The PDK used here is IHP SG13G2 with a modified .lib file: the timing, capacitance and power values were changed, while the .lef, .gds and wire RC files are unchanged. All results below are for the modified .lib, and differ from what the original PDK gives.

--- src/rtl/lc3b_types.sv ---
// Shared LC-3b types for the MEM stage: the MEM sequencing state, the 16-bit
// machine word, byte-lane enable encodings and the latched access mode.
package lc3b_types;

    typedef logic [15:0] lc3b_word;

    typedef enum logic [1:0] {
        IDLE,
        IND_RD,
        ACCESS
    } lc3b_mem_state;

    // {hi, lo} lane enables
    localparam logic [1:0] BE_WORD = 2'b11;
    localparam logic [1:0] BE_LO   = 2'b01;
    localparam logic [1:0] BE_HI   = 2'b10;

    // Mode bits captured when the op is accepted; ctrl_* is ignored afterwards.
    // The indirect bit is consumed by the IDLE transition and is not kept.
    typedef struct packed {
        logic write;
        logic byte_acc;
    } lc3b_mem_mode;

    // Lane select for the data access: odd byte addresses use the high lane.
    function automatic logic [1:0] lane_enable(input logic byte_acc, input logic a0);
        if (!byte_acc)
            return BE_WORD;
        return a0 ? BE_HI : BE_LO;
    endfunction

endpackage

--- src/rtl/mem_stage_ctrl_sat_counter.sv ---
// Saturating up-counter.
//   clk, reset : clock, asynchronous active-high reset (count -> 0)
//   inc        : advance by one unless already all-ones
//   clear      : synchronous clear, takes priority over inc
//   count      : current value
module sat_counter #(
    parameter int WIDTH = 16
) (
    input  logic             clk,
    input  logic             reset,
    input  logic             inc,
    input  logic             clear,
    output logic [WIDTH-1:0] count
);

    always_ff @(posedge clk or posedge reset) begin
        if (reset)
            count <= '0;
        else if (clear)
            count <= '0;
        else if (inc && (count != {WIDTH{1'b1}}))
            count <= count + 1'b1;
    end

endmodule

--- src/rtl/mem_stage_ctrl.sv ---
// MEM-stage sequencer for the pipelined LC-3b. Drives the memory handshake for
// loads, stores, byte accesses and LDI/STI (pointer fetch, then data access),
// stalls upstream while an access is outstanding and pulses mem_wb_load when
// the instruction completes.
//   valid_in, ctrl_*      : instruction from EX/MEM
//   mar_in                : address from EX/MEM
//   mem_rdata, mem_resp   : memory return path (mem_resp is a 1-cycle pulse)
//   mem_read/mem_write    : memory requests, held until mem_resp
//   mem_byte_enable       : {hi, lo} lanes
//   mem_address           : word-aligned request address (0 when idle)
//   addr_out              : unaligned effective address for write-back lane select
//   stall, mem_wb_load    : pipeline control
//   stall_count           : saturating count of stalled cycles
module mem_stage_ctrl
    import lc3b_types::*;
(
    input  logic        clk,
    input  logic        reset,
    input  logic        valid_in,
    input  logic        ctrl_mem_read,
    input  logic        ctrl_mem_write,
    input  logic        ctrl_indirect,
    input  logic        ctrl_byte,
    input  lc3b_word    mar_in,
    input  lc3b_word    mem_rdata,
    input  logic        mem_resp,
    output logic        mem_read,
    output logic        mem_write,
    output logic [1:0]  mem_byte_enable,
    output lc3b_word    mem_address,
    output lc3b_word    addr_out,
    output logic        stall,
    output logic        mem_wb_load,
    output logic [15:0] stall_count
);

    lc3b_mem_state state_q, state_d;
    lc3b_word      addr_q, addr_d;
    lc3b_mem_mode  mode_q, mode_d;
    logic          mem_op;

    assign mem_op   = valid_in & (ctrl_mem_read | ctrl_mem_write);
    assign addr_out = addr_q;

    always_ff @(posedge clk or posedge reset) begin
        if (reset) begin
            state_q <= IDLE;
            addr_q  <= '0;
            mode_q  <= '0;
        end else begin
            state_q <= state_d;
            addr_q  <= addr_d;
            mode_q  <= mode_d;
        end
    end

    // Outputs are forced low while reset is held so an abandoned access drops
    // its request immediately and nothing leaks to the pipeline.
    always_comb begin
        state_d         = state_q;
        addr_d          = addr_q;
        mode_d          = mode_q;
        mem_read        = 1'b0;
        mem_write       = 1'b0;
        mem_byte_enable = 2'b00;
        mem_address     = '0;
        stall           = 1'b0;
        mem_wb_load     = 1'b0;
        if (!reset) begin
            case (state_q)
                IDLE: begin
                    if (mem_op) begin
                        stall          = 1'b1;
                        addr_d         = mar_in;
                        // read+write together is treated as a write
                        mode_d.write    = ctrl_mem_write;
                        mode_d.byte_acc = ctrl_byte;
                        state_d        = ctrl_indirect ? IND_RD : ACCESS;
                    end else begin
                        mem_wb_load = valid_in;
                    end
                end
                IND_RD: begin
                    mem_read        = 1'b1;
                    mem_byte_enable = BE_WORD;
                    mem_address     = {addr_q[15:1], 1'b0};
                    stall           = 1'b1;
                    if (mem_resp) begin
                        addr_d  = mem_rdata;
                        state_d = ACCESS;
                    end
                end
                ACCESS: begin
                    mem_read        = !mode_q.write;
                    mem_write       = mode_q.write;
                    mem_byte_enable = lane_enable(mode_q.byte_acc, addr_q[0]);
                    mem_address     = {addr_q[15:1], 1'b0};
                    if (mem_resp) begin
                        mem_wb_load = 1'b1;
                        state_d     = IDLE;
                    end else begin
                        stall = 1'b1;
                    end
                end
                default: state_d = IDLE;
            endcase
        end
    end

    sat_counter #(.WIDTH(16)) u_stall_cnt (
        .clk   (clk),
        .reset (reset),
        .inc   (stall),
        .clear (1'b0),
        .count (stall_count)
    );

endmodule

--- config.mk ---
export PLATFORM = ihp-sg13g2
export DESIGN_NAME = mem_stage_ctrl
export DESIGN_NICKNAME = d
export VERILOG_FILES = /design/src/rtl/lc3b_types.sv /design/src/rtl/mem_stage_ctrl_sat_counter.sv /design/src/rtl/mem_stage_ctrl.sv
export SDC_FILE = /design/constraint.sdc
export NUM_CORES = 1
export LEC_CHECK = 0
export BUFFER_PORTS_ARGS = -buffer_cell sg13g2_buf_2
export CORE_MARGIN = 25
export CORE_UTILIZATION = 49
export CTS_BUF_LIST = sg13g2_buf_16
export CTS_CLUSTER_SIZE = 7
export DETAILED_ROUTE_END_ITERATION = 10
export LIB_FILES = /design/modified/sg13g2_stdcell_typ_1p20V_25C.lib
export MAX_ROUTING_LAYER = Metal4
export PLACE_DENSITY = 0.81
export SLEW_MARGIN = 10
export SYNTH_ARGS = -nofsm -noshare
export SYNTH_HDL_FRONTEND = slang
export SYNTH_SLANG_ARGS = --single-unit
--- constraint.sdc ---
create_clock -name clk -period 2.27 [get_ports clk]
set_input_delay 0.454 -clock clk [delete_from_list [all_inputs] [get_ports clk]]
set_output_delay 0.454 -clock clk [all_outputs]
set_load 0.01 [all_outputs]
--- ihp-sg13g2_excerpts/config.mk ---
# Excerpt of ihp-sg13g2/config.mk
# The design's config.mk overrides what is set with ?=.
export DONT_USE_CELLS += \
sg13g2_lgcp_1 \
sg13g2_sighold \
sg13g2_slgcp_1 \
sg13g2_dfrbp_2
export MIN_ROUTING_LAYER    ?= Metal2
export MAX_ROUTING_LAYER    ?= Metal5
--- ihp-sg13g2_excerpts/tech.lef ---
# Excerpt of ihp-sg13g2/lef/sg13g2_tech.lef
LAYER Metal2
  TYPE ROUTING ;
  DIRECTION VERTICAL ;
  PITCH 0.48 ;
  WIDTH 0.20 ;
END Metal2
LAYER Metal3
  TYPE ROUTING ;
  DIRECTION HORIZONTAL ;
  PITCH 0.42 ;
  WIDTH 0.20 ;
END Metal3
LAYER Metal4
  TYPE ROUTING ;
  DIRECTION VERTICAL ;
  PITCH 0.48 ;
  WIDTH 0.20 ;
END Metal4
LAYER Metal5
  TYPE ROUTING ;
  DIRECTION HORIZONTAL ;
  PITCH 0.42 ;
  WIDTH 0.20 ;
END Metal5
# Excerpt of ihp-sg13g2/lef/sg13g2_stdcell.lef
SITE CoreSite
  CLASS CORE ;
  SIZE 0.48 BY 3.78 ;
END CoreSite
--- ihp-sg13g2_excerpts/setRC.tcl ---
# Excerpt of ihp-sg13g2/setRC.tcl
# kohm/um and pF/um, for estimates until the routed wires are extracted.
set_layer_rc -layer Metal2 -resistance 2.53519E-03 -capacitance 1.69121E-04
set_layer_rc -layer Metal3 -resistance 1.54329E-03 -capacitance 1.82832E-04
set_layer_rc -layer Metal4 -resistance 6.31424E-04 -capacitance 1.66454E-04
set_layer_rc -layer Metal5 -resistance 6.84051E-04 -capacitance 8.57431E-05
set_wire_rc -signal -resistance 2.07259E-03 -capacitance 1.73072E-04
set_wire_rc -clock -resistance 2.48603E-03 -capacitance 1.44812E-04
--- ihp-sg13g2_excerpts/modified/cells.lib ---
/* modified .lib: these are not the original PDK's values */
/* An excerpt, not the whole library; the values are the modified ones that the flow read. It holds,
   for a selection of cell families, the type with the most total area after synthesis of the first
   run. It also covers part of the worst setup path after layout of the first run. Delay tables are
   given for some arcs of that path, cut to the rows and columns near its slews and loads. Further
   tables are examples, with their first few index points only. Everything else is left out. */
/* /design/modified/sg13g2_stdcell_typ_1p20V_25C.lib (modified) */
library (sg13g2_stdcell_typ_1p20V_25C) {
  delay_model : table_lookup;
  capacitive_load_unit (1,pf);
  leakage_power_unit : "1pW";
  time_unit : "1ns";
  voltage_unit : "1V";
  nom_voltage : 1.2;
  power_lut_template (POWER_7x7ds1) {
    variable_1 : input_transition_time;
    variable_2 : total_output_net_capacitance;
  }
  lu_table_template (TIMING_DELAY_7x7ds1) {
    variable_1 : input_net_transition;
    variable_2 : total_output_net_capacitance;
  }
  power_lut_template (passive_POWER_7x1ds1) {
    variable_1 : input_transition_time;
  }
  cell (sg13g2_a21o_1) {
    area : 12.7008;
    cell_leakage_power : 148.798;
    pin (X) {
      direction : "output";
      function : "((A1*A2)+B1)";
    }
    pin (A1) {
      direction : "input";
      capacitance : 0.00228277;
    }
    pin (A2) {
      direction : "input";
      capacitance : 0.00235817;
    }
    pin (B1) {
      direction : "input";
      capacitance : 0.00221057;
    }
  }
  cell (sg13g2_a21oi_2) {
    area : 14.5152;
    pin (Y) {
      direction : "output";
      function : "!((A1*A2)+B1)";
      timing () {
        related_pin : "A1";
        timing_sense : negative_unate;
        timing_type : combinational;
        cell_rise (TIMING_DELAY_7x7ds1) {
          index_1 ("0.0966, 0.174");
          index_2 ("0.001, 0.0468");
          values ( \
            "0.0915251, 0.286814", \
            "0.109126, 0.323709" \
          );
        }
      }
    }
    pin (A1) {
      direction : "input";
      capacitance : 0.00488295;
    }
    pin (A2) {
      direction : "input";
      capacitance : 0.00510744;
    }
    pin (B1) {
      direction : "input";
      capacitance : 0.00473769;
    }
  }
  cell (sg13g2_and2_1) {
    area : 9.072;
    cell_leakage_power : 162.38;
    pin (X) {
      direction : "output";
      function : "(A*B)";
      timing () {
        related_pin : "B";
        timing_sense : positive_unate;
        timing_type : combinational;
        cell_rise (TIMING_DELAY_7x7ds1) {
          index_1 ("0.0966, 0.174, 0.3294");
          index_2 ("0.001, 0.0234");
          values ( \
            "0.090586, 0.152558", \
            "0.109345, 0.172384", \
            "0.136405, 0.20169" \
          );
        }
      }
      internal_power () {
        related_pin : "B";
        rise_power (POWER_7x7ds1) {
          index_1 ("0.0186, 0.0966");
          index_2 ("0.001, 0.0234, 0.039");
          values ( \
            "0.0111248, 0.0116978, 0.0117011", \
            "0.0107738, 0.0112867, 0.0114239" \
          );
        }
      }
    }
    pin (A) {
      direction : "input";
      capacitance : 0.00312735;
    }
    pin (B) {
      direction : "input";
      capacitance : 0.00311943;
    }
  }
  cell (sg13g2_buf_1) {
    area : 7.2576;
    pin (X) {
      direction : "output";
      function : "A";
      timing () {
        related_pin : "A";
        timing_sense : positive_unate;
        timing_type : combinational;
        cell_rise (TIMING_DELAY_7x7ds1) {
          index_1 ("0.174, 0.3294");
          index_2 ("0.039, 0.0648");
          values ( \
            "0.255068, 0.340672", \
            "0.292961, 0.378178" \
          );
        }
      }
    }
    pin (A) {
      direction : "input";
      capacitance : 0.00244446;
    }
  }
  cell (sg13g2_buf_2) {
    area : 9.072;
    pin (X) {
      direction : "output";
      function : "A";
      timing () {
        related_pin : "A";
        timing_sense : positive_unate;
        timing_type : combinational;
        cell_rise (TIMING_DELAY_7x7ds1) {
          index_1 ("0.0186, 0.0966, 0.174");
          index_2 ("0.001, 0.0468");
          values ( \
            "0.0667213, 0.15018", \
            "0.111275, 0.19602", \
            "0.140102, 0.226611" \
          );
        }
      }
    }
    pin (A) {
      direction : "input";
      capacitance : 0.0028288;
    }
  }
  cell (sg13g2_buf_4) {
    area : 14.5152;
    cell_leakage_power : 357.595;
    pin (X) {
      direction : "output";
      function : "A";
    }
    pin (A) {
      direction : "input";
      capacitance : 0.00399832;
    }
  }
  cell (sg13g2_dfrbpq_1) {
    area : 48.9888;
    cell_leakage_power : 285.889;
    pin (Q) {
      direction : "output";
      function : "IQ";
      timing () {
        related_pin : "CLK";
        timing_sense : non_unate;
        timing_type : rising_edge;
        cell_rise (TIMING_DELAY_7x7ds1) {
          index_1 ("0.0186, 0.0966, 0.174");
          index_2 ("0.0234, 0.039");
          values ( \
            "0.270298, 0.323144", \
            "0.316836, 0.369823", \
            "0.348005, 0.400979" \
          );
        }
      }
    }
    pin (CLK) {
      direction : "input";
      capacitance : 0.00340671;
      internal_power () {
        rise_power (passive_POWER_7x1ds1) {
          index_1 ("0.0186, 0.0966, 0.174");
          values ( \
            "0.0111573, 0.0107671, 0.0107938" \
          );
        }
      }
    }
    pin (D) {
      direction : "input";
      capacitance : 0.00174613;
    }
    pin (RESET_B) {
      direction : "input";
      capacitance : 0.00625659;
    }
    ff (IQ,IQN) {
      clear : "RESET_B'";
      clocked_on : "CLK";
      next_state : "D";
    }
  }
  cell (sg13g2_inv_1) {
    area : 5.4432;
    cell_leakage_power : 40.322;
    pin (Y) {
      direction : "output";
      function : "!(A)";
      timing () {
        related_pin : "A";
        timing_sense : negative_unate;
        timing_type : combinational;
        cell_rise (TIMING_DELAY_7x7ds1) {
          index_1 ("0.0186, 0.0966");
          index_2 ("0.001, 0.0234, 0.039");
          values ( \
            "0.0337261, 0.139231, 0.210145", \
            "0.0653268, 0.208902, 0.282641" \
          );
        }
      }
    }
    pin (A) {
      direction : "input";
      capacitance : 0.00289612;
    }
  }
  cell (sg13g2_mux2_1) {
    area : 18.144;
    cell_leakage_power : 258.656;
    pin (X) {
      direction : "output";
      function : "(!S*A0)+(S*A1)";
      timing () {
        related_pin : "A0";
        timing_sense : positive_unate;
        timing_type : combinational;
        cell_rise (TIMING_DELAY_7x7ds1) {
          index_1 ("0.0186, 0.0966, 0.174");
          index_2 ("0.001, 0.0234");
          values ( \
            "0.0699862, 0.132546", \
            "0.101446, 0.1643", \
            "0.122854, 0.1865" \
          );
        }
      }
      internal_power () {
        related_pin : "S";
        rise_power (POWER_7x7ds1) {
          index_1 ("0.0186, 0.0966, 0.174");
          index_2 ("0.001, 0.0234");
          values ( \
            "0.0108921, 0.0113488", \
            "0.0107825, 0.0112161", \
            "0.0107451, 0.0110937" \
          );
        }
      }
    }
    pin (A0) {
      direction : "input";
      capacitance : 0.00328105;
    }
    pin (A1) {
      direction : "input";
      capacitance : 0.00340384;
    }
    pin (S) {
      direction : "input";
      capacitance : 0.00595937;
    }
  }
  cell (sg13g2_nand2b_1) {
    area : 9.072;
    pin (Y) {
      direction : "output";
      function : "!(!A_N*B)";
      timing () {
        related_pin : "B";
        timing_sense : negative_unate;
        timing_type : combinational;
        cell_fall (TIMING_DELAY_7x7ds1) {
          index_1 ("0.0186, 0.0966, 0.174, 0.3294");
          index_2 ("0.001, 0.0234");
          values ( \
            "0.0522405, 0.182858", \
            "0.0844134, 0.231793", \
            "0.104088, 0.274387", \
            "0.12973, 0.344683" \
          );
        }
      }
    }
    pin (A_N) {
      direction : "input";
      capacitance : 0.00199554;
    }
    pin (B) {
      direction : "input";
      capacitance : 0.00269258;
    }
  }
  cell (sg13g2_nand4_1) {
    area : 10.8864;
    cell_leakage_power : 101.645;
    pin (Y) {
      direction : "output";
      function : "!(A*B*C*D)";
    }
    pin (A) {
      direction : "input";
      capacitance : 0.00255522;
    }
    pin (B) {
      direction : "input";
      capacitance : 0.0026792;
    }
    pin (C) {
      direction : "input";
      capacitance : 0.00269587;
    }
    pin (D) {
      direction : "input";
      capacitance : 0.00266941;
    }
  }
  cell (sg13g2_nor2_1) {
    area : 7.2576;
    cell_leakage_power : 45.6079;
    pin (Y) {
      direction : "output";
      function : "!(A+B)";
      timing () {
        related_pin : "A";
        timing_sense : negative_unate;
        timing_type : combinational;
        cell_rise (TIMING_DELAY_7x7ds1) {
          index_1 ("0.0186, 0.0966, 0.174");
          index_2 ("0.001, 0.0234, 0.039");
          values ( \
            "0.0574686, 0.236896, 0.359894", \
            "0.0898865, 0.279535, 0.402946", \
            "0.107501, 0.316739, 0.441724" \
          );
        }
      }
    }
    pin (A) {
      direction : "input";
      capacitance : 0.00264539;
    }
    pin (B) {
      direction : "input";
      capacitance : 0.00253958;
    }
  }
  cell (sg13g2_o21ai_1) {
    area : 9.072;
    cell_leakage_power : 138.038;
    pin (Y) {
      direction : "output";
      function : "!((A1+A2)*B1)";
      timing () {
        related_pin : "A1";
        timing_sense : negative_unate;
        timing_type : combinational;
        cell_rise (TIMING_DELAY_7x7ds1) {
          index_1 ("0.0186, 0.0966");
          index_2 ("0.001, 0.0234, 0.039");
          values ( \
            "0.0621626, 0.207973, 0.307815", \
            "0.0886739, 0.23811, 0.338215" \
          );
        }
      }
    }
    pin (A1) {
      direction : "input";
      capacitance : 0.00337155;
    }
    pin (A2) {
      direction : "input";
      capacitance : 0.0033406;
    }
    pin (B1) {
      direction : "input";
      capacitance : 0.00320963;
    }
  }
  cell (sg13g2_or4_1) {
    area : 14.5152;
    cell_leakage_power : 93.0817;
    pin (X) {
      direction : "output";
      function : "(A+B+C+D)";
      timing () {
        related_pin : "A";
        timing_sense : positive_unate;
        timing_type : combinational;
        cell_rise (TIMING_DELAY_7x7ds1) {
          index_1 ("0.0186, 0.0966, 0.174");
          index_2 ("0.001, 0.0234, 0.039");
          values ( \
            "0.106729, 0.216762, 0.286574", \
            "0.174795, 0.284586, 0.354422", \
            "0.22183, 0.333573, 0.403154" \
          );
        }
      }
    }
    pin (A) {
      direction : "input";
      capacitance : 0.00284664;
    }
    pin (B) {
      direction : "input";
      capacitance : 0.00274687;
    }
    pin (C) {
      direction : "input";
      capacitance : 0.00271083;
    }
    pin (D) {
      direction : "input";
      capacitance : 0.00262052;
    }
  }
  cell (sg13g2_tielo) {
    area : 7.2576;
    cell_leakage_power : 70.5746;
    pin (L_LO) {
      direction : "output";
      function : "0";
    }
  }
  cell (sg13g2_xnor2_1) {
    area : 14.5152;
    cell_leakage_power : 202.558;
    pin (Y) {
      direction : "output";
      function : "!(A^B)";
      timing () {
        related_pin : "A";
        timing_sense : non_unate;
        timing_type : combinational;
        cell_rise (TIMING_DELAY_7x7ds1) {
          index_1 ("0.0186, 0.0966, 0.174");
          index_2 ("0.001, 0.0234, 0.039");
          values ( \
            "0.0533082, 0.182687, 0.27082", \
            "0.080299, 0.214211, 0.302701", \
            "0.0970663, 0.24144, 0.330694" \
          );
        }
      }
    }
    pin (A) {
      direction : "input";
      capacitance : 0.00466609;
    }
    pin (B) {
      direction : "input";
      capacitance : 0.0042233;
    }
  }
}
(results with the modified .lib)
Use of the excerpt's cells after synthesis of the first run
cells by type
  cell type                      count  area (um2)
  dfrbpq_1                       36     1763.6
  mux2_1                         39     707.6
  and2_1                         28     254.0
  xnor2_1                        7      101.6
  nand4_1                        9      98.0
  o21ai_1                        6      54.4
  nand2b_1                       5      45.4
  buf_4                          3      43.5
  buf_2                          4      36.3
  inv_1                          6      32.7
  nor2_1                         4      29.0
  a21o_1                         2      25.4
  buf_1                          3      21.8
  a21oi_2                        1      14.5
  or4_1                          1      14.5
  tielo                          1      7.3
  types not in the excerpt (12)  32     321.1
  all cells                      187    3570.7

Worst setup path after layout of the first run, arc by arc
With extracted wires. A load is pins plus wire; the timer also models wire resistance, so a delay can differ from the table's value at that load.

launch
  kind = flip-flop to output port
  clock arrival at the launching flip-flop = 0.1974 ns

arcs
  cell type  timing arc  edge in and out  input wire delay (ns)  input transition (ns)  load (pF)  arc delay (ns)  arrival at the output (ns)
  dfrbpq_1   CLK -> Q    rise -> rise     0.0000                 0.0256                 0.0284     0.2909          0.4883
  nand2b_1   B -> Y      rise -> fall     0.0006                 0.1473                 0.0100     0.1625          0.6514
  a21oi_2    A1 -> Y     fall -> rise     0.0001                 0.1128                 0.0403     0.2662          0.9177
  buf_1      A -> X      rise -> rise     0.0005                 0.2564                 0.0400     0.2781          1.1963
  and2_1     B -> X      rise -> rise     0.0004                 0.2008                 0.0066     0.1297          1.3264
  buf_2      A -> X      rise -> rise     0.0001                 0.0380                 0.0126     0.0989          1.4254

end of the path
  data arrival time = 1.4255 ns
  data required time = 1.8160 ns
  slack = 0.3905 ns

(results with the modified .lib)
==> flow_summary.ini, run 1 <==
[timing]
setup_ws_ns = 0.390
rsz0062_at_grt = false
holdWs_ns = 0.350
finalHoldViolations = 0
slew_headroom_pct = 80.6
finalCritPeriodShare_pct = 82.8
finalCriticalPeriod_ns = 1.88
worstMarginPinSlew_ns = 0.486
tns_ns = 0
skew_ns = 0.000791
drv_fanout = 0
fmax_mhz = 532
setup_viol = 0
slew_violations = 0

[synth]
yosysSeqAreaShare_pct = 49.4
yosysTopAreaCellShare_pct = 49.4
synth_top_area_cell = dfrbpq_1
ys_top_cells_by_area = dfrbpq_1 49%, mux2_1 20%, and2_1 7.1%
avgSynthCellArea_um2 = 19.1
yosysWarnings = 1
syn_area_um2 = 3570
ys_types = 28
synth-main-ff-cell = dfrbpq_1
syn_inst = 187
synth_seq_cells = 36
syn-num-nets = 227

[drt]
antenna_left = 0
drcViolationCount = 0
drt_iter0_markers = 97
drt-total-wl_um = 8280
routedWlPerCell_um = 27.6
dr_total_vias = 1652
drtPass1Iterations = 4
via_per_inst = 5.51

[worst_setup_path]
cp.required_ns = 1.82
r2r_slack_ns = 0.54
arrival_ns = 1.43
start_kind = register
reg2reg_depth = 5
critical_path_class = reg -> out
r2r_start = state_q[0]
end_kind = primary output
cp_max_fo = 8
r2r_end = u_stall_cnt.count[10]

[layout]
fin_nets = 338
syn_to_final_growth_pct = 36.6
nFillCells = 303
final_common_cell = buf_2
antenna_cells = 0
drive_gt1_share_pct = 35.7
final_cell_mix = 95 x buf_2, 39 x mux2_1, 36 x dfrbpq_1
final_util_pct = 69.4

[placement]
dp_hpwl_um = 6910
place_ws_ns = 0.318
io_buffers = 92
gp_congestion = 0.705

[cts]
numCtsBuffers = 9
cts_num_sinks = 36
root_buffer = buf_16
cts_max_path_buffers = 2
cts_setup_buffers = 0
h-tree-depth = 3
cts_tree = done
clk_pin_slew_ns = 0.03
clock_latency_ns = 0.20
cts.hold.buffers_added = 0
cts_resized = 0

[die]
fp.dieH_um = 135
initial_core_util_pct = 50.8
top_level_ports = 94
taps = 0
fp-row-count = 22
die_width_um = 135
die_area_um2 = 18300
core_area_um2 = 7030

[worst_hold_path]
hold_start = u_stall_cnt.count[6]
hold_depth = 1
hp-class = reg -> reg
holdPathEnd = u_stall_cnt.count[6]

[pwr]
vdd_ir_drop_max_uv = 4130
p_leak_nw = 197
p_total_mw = 3.14
power.density_nw_per_um2 = 644

[grt]
grt_use_total_pct = 8.65
grt_max_degree = 9
grt_remaining_overflow = 0
antenna_found_initial = 0
grt_pass1_wl_um = 12100
grt_pass1_vias = 1757

[run_status]
status = finished, final reports clean

[flow_run]
maxCapViolCount = 0
how the worst max path moves through the flow:
stage                                       end  slack [ns]  startpoint  depth (start not counted)
after global placement    u_stall_cnt.count[10]        0.42    mem_resp                          6
after detailed placement  u_stall_cnt.count[10]        0.32    mem_resp                          6
after floorplan                      state_q[1]        0.17       reset                          4
after global routing             mem_address[9]        0.28  state_q[0]                          5
after CTS                        mem_address[9]        0.38  state_q[0]                          5
final                            mem_address[9]        0.39  state_q[0]                          5
cell usage after synthesis, types with 4 or more instances:
library cell,count
buf_2,4
xnor2_1,7
dfrbpq_1,36
mux2_1,39
nand3_1,5
nor2_1,4
nand2_1,10
o21ai_1,6
inv_1,6
and2_1,28
nand4_1,9
nand2b_1,5
routing by layer:
layer | routed length [µm] | vias up | global-route usage [%]
Metal3 | 4180 | 26 | 11.1
Metal1 | - | 901 | -
Metal5 | 0 | - | -
Metal4 | 158 | 0 | 0
Metal2 | 3930 | 725 | 14.1
cell type report:
class	count	area (µm²)	area share (%)
multi-input combinational	133	1640	33.7
inverter	6	32.7	0.670
tie	1	7.26	0.149
clock inverter	4	21.8	0.446
clock buffer	9	408	8.37
timing repair buffer	111	1000	20.5
sequential	36	1760	36.2
power breakdown:
part | internal, mW | switching (mW) | total (mW)
Sequential | 1.18 | 0.134 | 1.31
Clock | 0.638 | 0.236 | 0.874
Combinational | 0.557 | 0.397 | 0.954
Total | 2.38 | 0.767 | 3.14
cell families after synthesis:
group	count (synthesis)	share of synthesized area [%]
simple gates	73	19.2
mux	39	19.8
flops	36	49.4
buf+inv	17	4.42
compound gates	14	4.16
xor+xnor	7	2.85
other cells	1	0.203
flip-flops by register name (all words and copies together), names as in the netlist:
signal	flops
state_q	2
mode_q	2
u_stall_cnt.count	16
addr_out	16
critical path, stage by stage (launching register included):
cell and delay, ns:
dfrbpq_1 0.29, nand2b_1 0.16, a21oi_2 0.27, buf_1 0.28, and2_1 0.13, buf_2 0.10
through the flow:
step,area [µm²],std cells
6_report,4880,300
3_5_place_dp,4450,287
4_1_cts,4880,300
3_3_place_gp,4450,287
2_1_floorplan,3570,187
5_1_grt,4880,300
Power figures use the tool's default switching activity.
==> run 2: changes to the inputs <==
CORE_UTILIZATION = 44   (was 49)
PLACE_DENSITY = 0.77   (was 0.81)
clock period = 1.55 ns   (was 2.27 ns; I/O delays follow)
(results with the modified .lib)
==> run 2 against run 1 <==
Against the previous run:
- die area up 7.1%
- non-clock buffer count increased by 7
- cell count rose by 2.3%
- hold slack got worse by 0.032 ns
- global-route usage decreased by 0.54 points
- register-to-register slack got worse by 0.43 ns
- largest power group unchanged
- clock power grew 45%
==> flow_summary.ini, run 2 (synthesis gave the netlist of run 1 again) <==
[cts]
h-tree-depth = 3
clk_pin_slew_ns = 0.03
cts_num_sinks = 36
numCtsBuffers = 9
root_buffer = buf_16
cts_tree = done
cts_max_path_buffers = 2
clock_latency_ns = 0.20

[timing]
tns_ns = 0
rsz0062_at_grt = true
finalCriticalPeriod_ns = 1.53
setup_viol = 0
fmax_mhz = 652
drv_fanout = 0
slew_headroom_pct = 84.0
finalCritPeriodShare_pct = 98.9
holdWs_ns = 0.318
slew_violations = 0
finalHoldViolations = 0
skew_ns = 0.00226
worstMarginPinSlew_ns = 0.401

[drt]
drcViolationCount = 0
drt-total-wl_um = 8380
drt_iter0_markers = 118
dr_total_vias = 1689
routedWlPerCell_um = 27.3
antenna_left = 0
via_per_inst = 5.50
drtPass1Iterations = 4

[layout]
drive_gt1_share_pct = 38.1
fin_nets = 345
final_util_pct = 64.4
final_cell_mix = 98 x buf_2, 39 x mux2_1, 34 x dfrbpq_1
antenna_cells = 0
final_common_cell = buf_2
syn_to_final_growth_pct = 39.9

[pwr]
p_switching_mw = 1.14
netSwitchingFraction_pct = 24.2
p_leak_nw = 242
p_int_mw = 3.56
clockPowerShare_pct = 27.1
power_frac_seq_pct = 41.1
comb_power_share_pct = 31.8
vdd_ir_drop_max_uv = 9560
power.density_nw_per_um2 = 941

[worst_setup_path]
r2r_start = state_q[0]
r2r_end = u_stall_cnt.count[12]
reg2reg_depth = 6
start_kind = register
critical_path_class = reg -> out
r2r_slack_ns = 0.11
cp.required_ns = 1.24
arrival_ns = 1.22
cp_max_fo = 7
end_kind = primary output

[grt]
grt_max_degree = 9
grt_use_total_pct = 8.12
antenna_found_initial = 0
grt_pass1_vias = 1826
grt_remaining_overflow = 0
grt_pass1_wl_um = 12500

[worst_hold_path]
hp-class = in -> reg
hold_depth = 2
holdPathEnd = mode_q[0]
hold_start = ctrl_byte

[placement]
io_buffers = 92
gp_congestion = 0.715
dp_hpwl_um = 6900

[die]
top_level_ports = 94
taps = 0
core_area_um2 = 7760
die_area_um2 = 19600
fp-row-count = 23
die_width_um = 140
initial_core_util_pct = 46.0
fp.dieH_um = 140

[flow_run]
maxCapViolCount = 0

[run_status]
status = finished, final reports clean
## run 2: how the worst max path moves through the flow
stage	startpoint	endpoint	slack (ns)	cells after the start
floorplan	state_q[1]	mem_address[10]	0.17	6
global placement	mem_resp	u_stall_cnt.count[6]	0.05	7
detailed placement	mem_resp	u_stall_cnt.count[8]	0.02	7
CTS	state_q[0]	mem_byte_enable[1]	0.008	6
global route	state_q[1]	mem_byte_enable[1]	-0.07	6
finish	state_q[0]	mem_byte_enable[1]	0.02	6
## run 2: layout make-up
class / count / area, µm²
Timing Repair Buffer: 118 / 1110
Multi-Input combinational cell: 133 / 1640
Fill cell: 376 / 2770
Inverter: 6 / 34.5
Clock inverter: 4 / 21.8
Sequential cell: 36 / 1770
Clock buffer: 9 / 408
Tie cell: 1 / 7.26
## run 2: metal layers
layer	GRT usage [%]	part of all wire, %	wire [µm]
Metal2	13.4	50	4160
Metal5	-	0	0
Metal4	0	0.64	54
Metal3	10.3	50	4170
## run 2: critical path, cell delays in order (launching register included)
cell,delay [ns]
dfrbpq_2,0.25
nand2b_1,0.16
a21oi_2,0.23
buf_2,0.17
o21ai_1,0.05
inv_1,0.06
buf_2,0.11
## run 2: per-stage QoR
stage	std cells	total power, mW	instance area (µm²)	worst slack, ns
6_report	307	4.70	5000	0.0169
3_5_place_dp	290	3.40	4510	0.0158
3_3_place_gp	290	3.37	4510	0.0512
5_1_grt	307	4.92	5000	-0.0746
4_1_cts	304	4.72	4970	0.00759
2_1_floorplan	187	2.81	3570	0.175
## run 2: repair_timing
action	in CTS	in global routing
setup buffers	1	3
pin swaps	1	3
endpoints found under the setup margin	16	22
gates resized for setup	6	1
hold buffers	0	0
## run 2: power groups by stage
stage | clock network, mW | logic (mW) | registers, mW
6_report | 1.27 | 1.49 | 1.93
5_1_grt | 1.33 | 1.61 | 1.97
4_1_cts | 1.29 | 1.49 | 1.94
3_5_place_dp | 0 | 1.46 | 1.94
3_3_place_gp | 0 | 1.43 | 1.93
2_1_floorplan | 0 | 0.878 | 1.93
==> run 3: changes to the inputs <==
CORE_UTILIZATION = 45   (was 44)
PLACE_DENSITY = 0.78   (was 0.77)
SYNTH_HIERARCHICAL = 1   (was default)
(results with the modified .lib)
==> run 3 against run 2 <==
Against the previous run:
- sequential share of layout area shrank 3.3 points
- synthesized cell count grew 10%
- worst setup slack lost 0.14 ns
- non-clock buffer count grew 30
- largest power group unchanged
- the flow now finishes with violations (negative setup slack)
- critical path depth grew 2
- flip-flop and latch count is the same
- wire length grew 14%
- clock-buffer cell count is the same
- die area grew 1.9%
- area after synthesis grew 5.3%
- largest cell class is now multi-input combinational cells
==> flow_summary.ini, run 3 <==
[worst_setup_path]
critical_path_class = reg -> reg
cp_top_family = simple AND/OR/NAND/NOR gates
r2r_start = state_q[0]
r2r_end = u_stall_cnt/count[14]
arrival_ns = 1.68
start_kind = register
cp.required_ns = 1.56
reg2reg_depth = 8
end_kind = register
worstPathCellList = buf_2 > nor2b_2 > o21ai_1 > and2_2 > nand4_1 > nor4_2 > nand3_1 > a221oi_1
crit_slowest_cell = nor4_2
crit_start = state_q[0]
cp_max_fo = 5
cp.buffers_inverters = 1
worst_path_largest_cell_delay_ns = 0.29
r2r_slack_ns = -0.12

[pwr]
p_total_mw = 4.51
comb_power_share_pct = 31.7
vdd_ir_drop_max_uv = 6380
p_int_mw = 3.44
power.density_nw_per_um2 = 819
netSwitchingFraction_pct = 23.7
p_switching_mw = 1.07
p_leak_nw = 214
power_frac_seq_pct = 39.7
clockPowerShare_pct = 28.5

[grt]
grt_pass1_vias = 1967
antenna_found_initial = 0
grt_max_degree = 11
grt_use_total_pct = 9.05
grt_pass1_wl_um = 14100
grt_remaining_overflow = 0

[synth]
synth-main-ff-cell = dfrbpq_1
synth_top_area_cell = dfrbpq_1
synth_seq_cells = 36
synth_most_common_cell = mux2_1
yosysTopAreaCellShare_pct = 46.9
syn_area_um2 = 3760
avgSynthCellArea_um2 = 18.2
yosysSeqAreaShare_pct = 46.9
yosysWarnings = 4
syn_inst = 206
ys_types = 30
ys_top_cells_by_area = dfrbpq_1 47%, mux2_1 18%, and2_1 4.6%
synth_commonest_cells = 37 x mux2_1, 36 x dfrbpq_1, 19 x and2_1, 19 x nor3_1, 14 x a21oi_1

[timing]
setup_viol = 8
drv_fanout = 0
holdWs_ns = 0.313
worstMarginPinSlew_ns = 0.304
setup_ws_ns = -0.120
tns_ns = -0.441
rsz0062_at_grt = true
finalHoldViolations = 0
slew_headroom_pct = 87.9
finalCritPeriodShare_pct = 108
skew_ns = 0.00224
finalCriticalPeriod_ns = 1.67
fmax_mhz = 599
slew_violations = 0

[cts]
h-tree-depth = 3
clock_latency_ns = 0.20
cts_num_sinks = 36
cts_max_path_buffers = 2
clk_pin_slew_ns = 0.03
cts_tree = done
root_buffer = buf_16
numCtsBuffers = 9
cts.hold.buffers_added = 0

[die]
fp-row-count = 23
initial_core_util_pct = 47.7
die_area_um2 = 20000
fp.dieH_um = 141
top_level_ports = 94
die_width_um = 141
taps = 0
core_area_um2 = 7890

[layout]
syn_to_final_growth_pct = 46.5
antenna_cells = 0
fin_nets = 406
final_common_cell = buf_2
final_util_pct = 69.8
drive_gt1_share_pct = 37.5
nFillCells = 364
final_cell_mix = 100 x buf_2, 43 x buf_1, 37 x mux2_1

[drt]
antenna_left = 0
drtPass1Iterations = 4
routedWlPerCell_um = 25.9
via_per_inst = 5.37
drt-total-wl_um = 9520
dr_total_vias = 1975
drt_iter0_markers = 112
drcViolationCount = 0

[placement]
dp_hpwl_um = 7640
io_buffers = 92
gp_congestion = 0.650

[flow_run]
maxCapViolCount = 0

[run_status]
violations = negative setup slack
status = finished with violations

[worst_hold_path]
holdPathEnd = mode_q[0]
hp-class = in -> reg
hold_depth = 2
hold_start = ctrl_byte
-- run 3: cell types whose count changed after synthesis, sizes merged, moves of 3 or more --
| cell | change |
|---|---|
| nor2b | +7 |
| xnor2 | -7 |
| nand4 | -4 |
| nor3 | +16 |
| and2 | -9 |
| o21ai | +3 |
| nor2 | +7 |
| a21oi | +12 |
-- run 3: cell type report --
cell class	instances	area (µm²)	share of cell area, %
clock buffers	9	408	7.41
clock inverters	4	21.8	0.395
inverters	8	49.0	0.889
multi-input cells	152	1850	33.7
flip-flops and latches	36	1770	32.1
tie cells	11	79.8	1.45
repair buffers	148	1330	24.1
-- run 3: repair_timing --
| item | CTS | global route |
|---|---|---|
| setup buffers | 7 | 4 |
| endpoints found under the hold margin | 0 | 0 |
| resized for setup | 7 | 7 |
| endpoints found under the setup margin | 24 | 29 |
| pin swaps | 10 | 8 |
-- run 3: per-layer routing --
layer,global-route usage (%),up-vias,wire length (µm)
Metal1,-,1073,-
Metal2,19.3,869,5950
Metal3,8.15,33,3360
Metal4,0,0,215
Metal5,-,-,0
-- run 3: worst reg2reg max path, delay by kind of cell (launching register included) --
kind	cells	stage delay, ns
AOI/OAI and AO/OA	2	0.31
buffers and inverters	1	0.11
DFF	1	0.25
and+or+nand+nor	5	0.82
-- run 3: worst max-delay path by stage --
stage	endpoint	slack (ns)	cells past startpoint
final	u_stall_cnt/count[14]	-0.12	8
after global placement	u_stall_cnt/count[14]	-0.23	9
after detailed placement	u_stall_cnt/count[14]	-0.29	9
after floorplan	u_stall_cnt/count[14]	-0.18	8
after CTS	u_stall_cnt/count[14]	-0.14	8
after global routing	u_stall_cnt/count[14]	-0.33	8
-- run 3: kinds of logic (layout without fill, tap and decap cells) --
kind of cell    after synthesis  in the layout  share of synthesized area, %
compound gates               27             27                          6.95
flops                        36             36                          46.9
other cells                   1             11                         0.193
simple gates                 88             88                          22.8
mux                          37             37                          17.9
buf+inv                      17            169                          5.26
-- run 3: power by group through the flow --
stage	combinational (mW)	sequential, mW	clock [mW]
global placement	1.33	1.79	0
finish	1.43	1.79	1.29
detailed placement	1.35	1.80	0
global route	1.54	1.82	1.34
floorplan	0.862	1.80	0
CTS	1.43	1.79	1.30
-- run 3: per-stage QoR --
step	area, µm²	instances	worst slack (ns)
floorplan	3860	216	-0.181
global placement	4930	345	-0.228
detailed placement	4930	345	-0.292
CTS	5460	365	-0.143
global route	5510	368	-0.328
finish	5510	368	-0.120
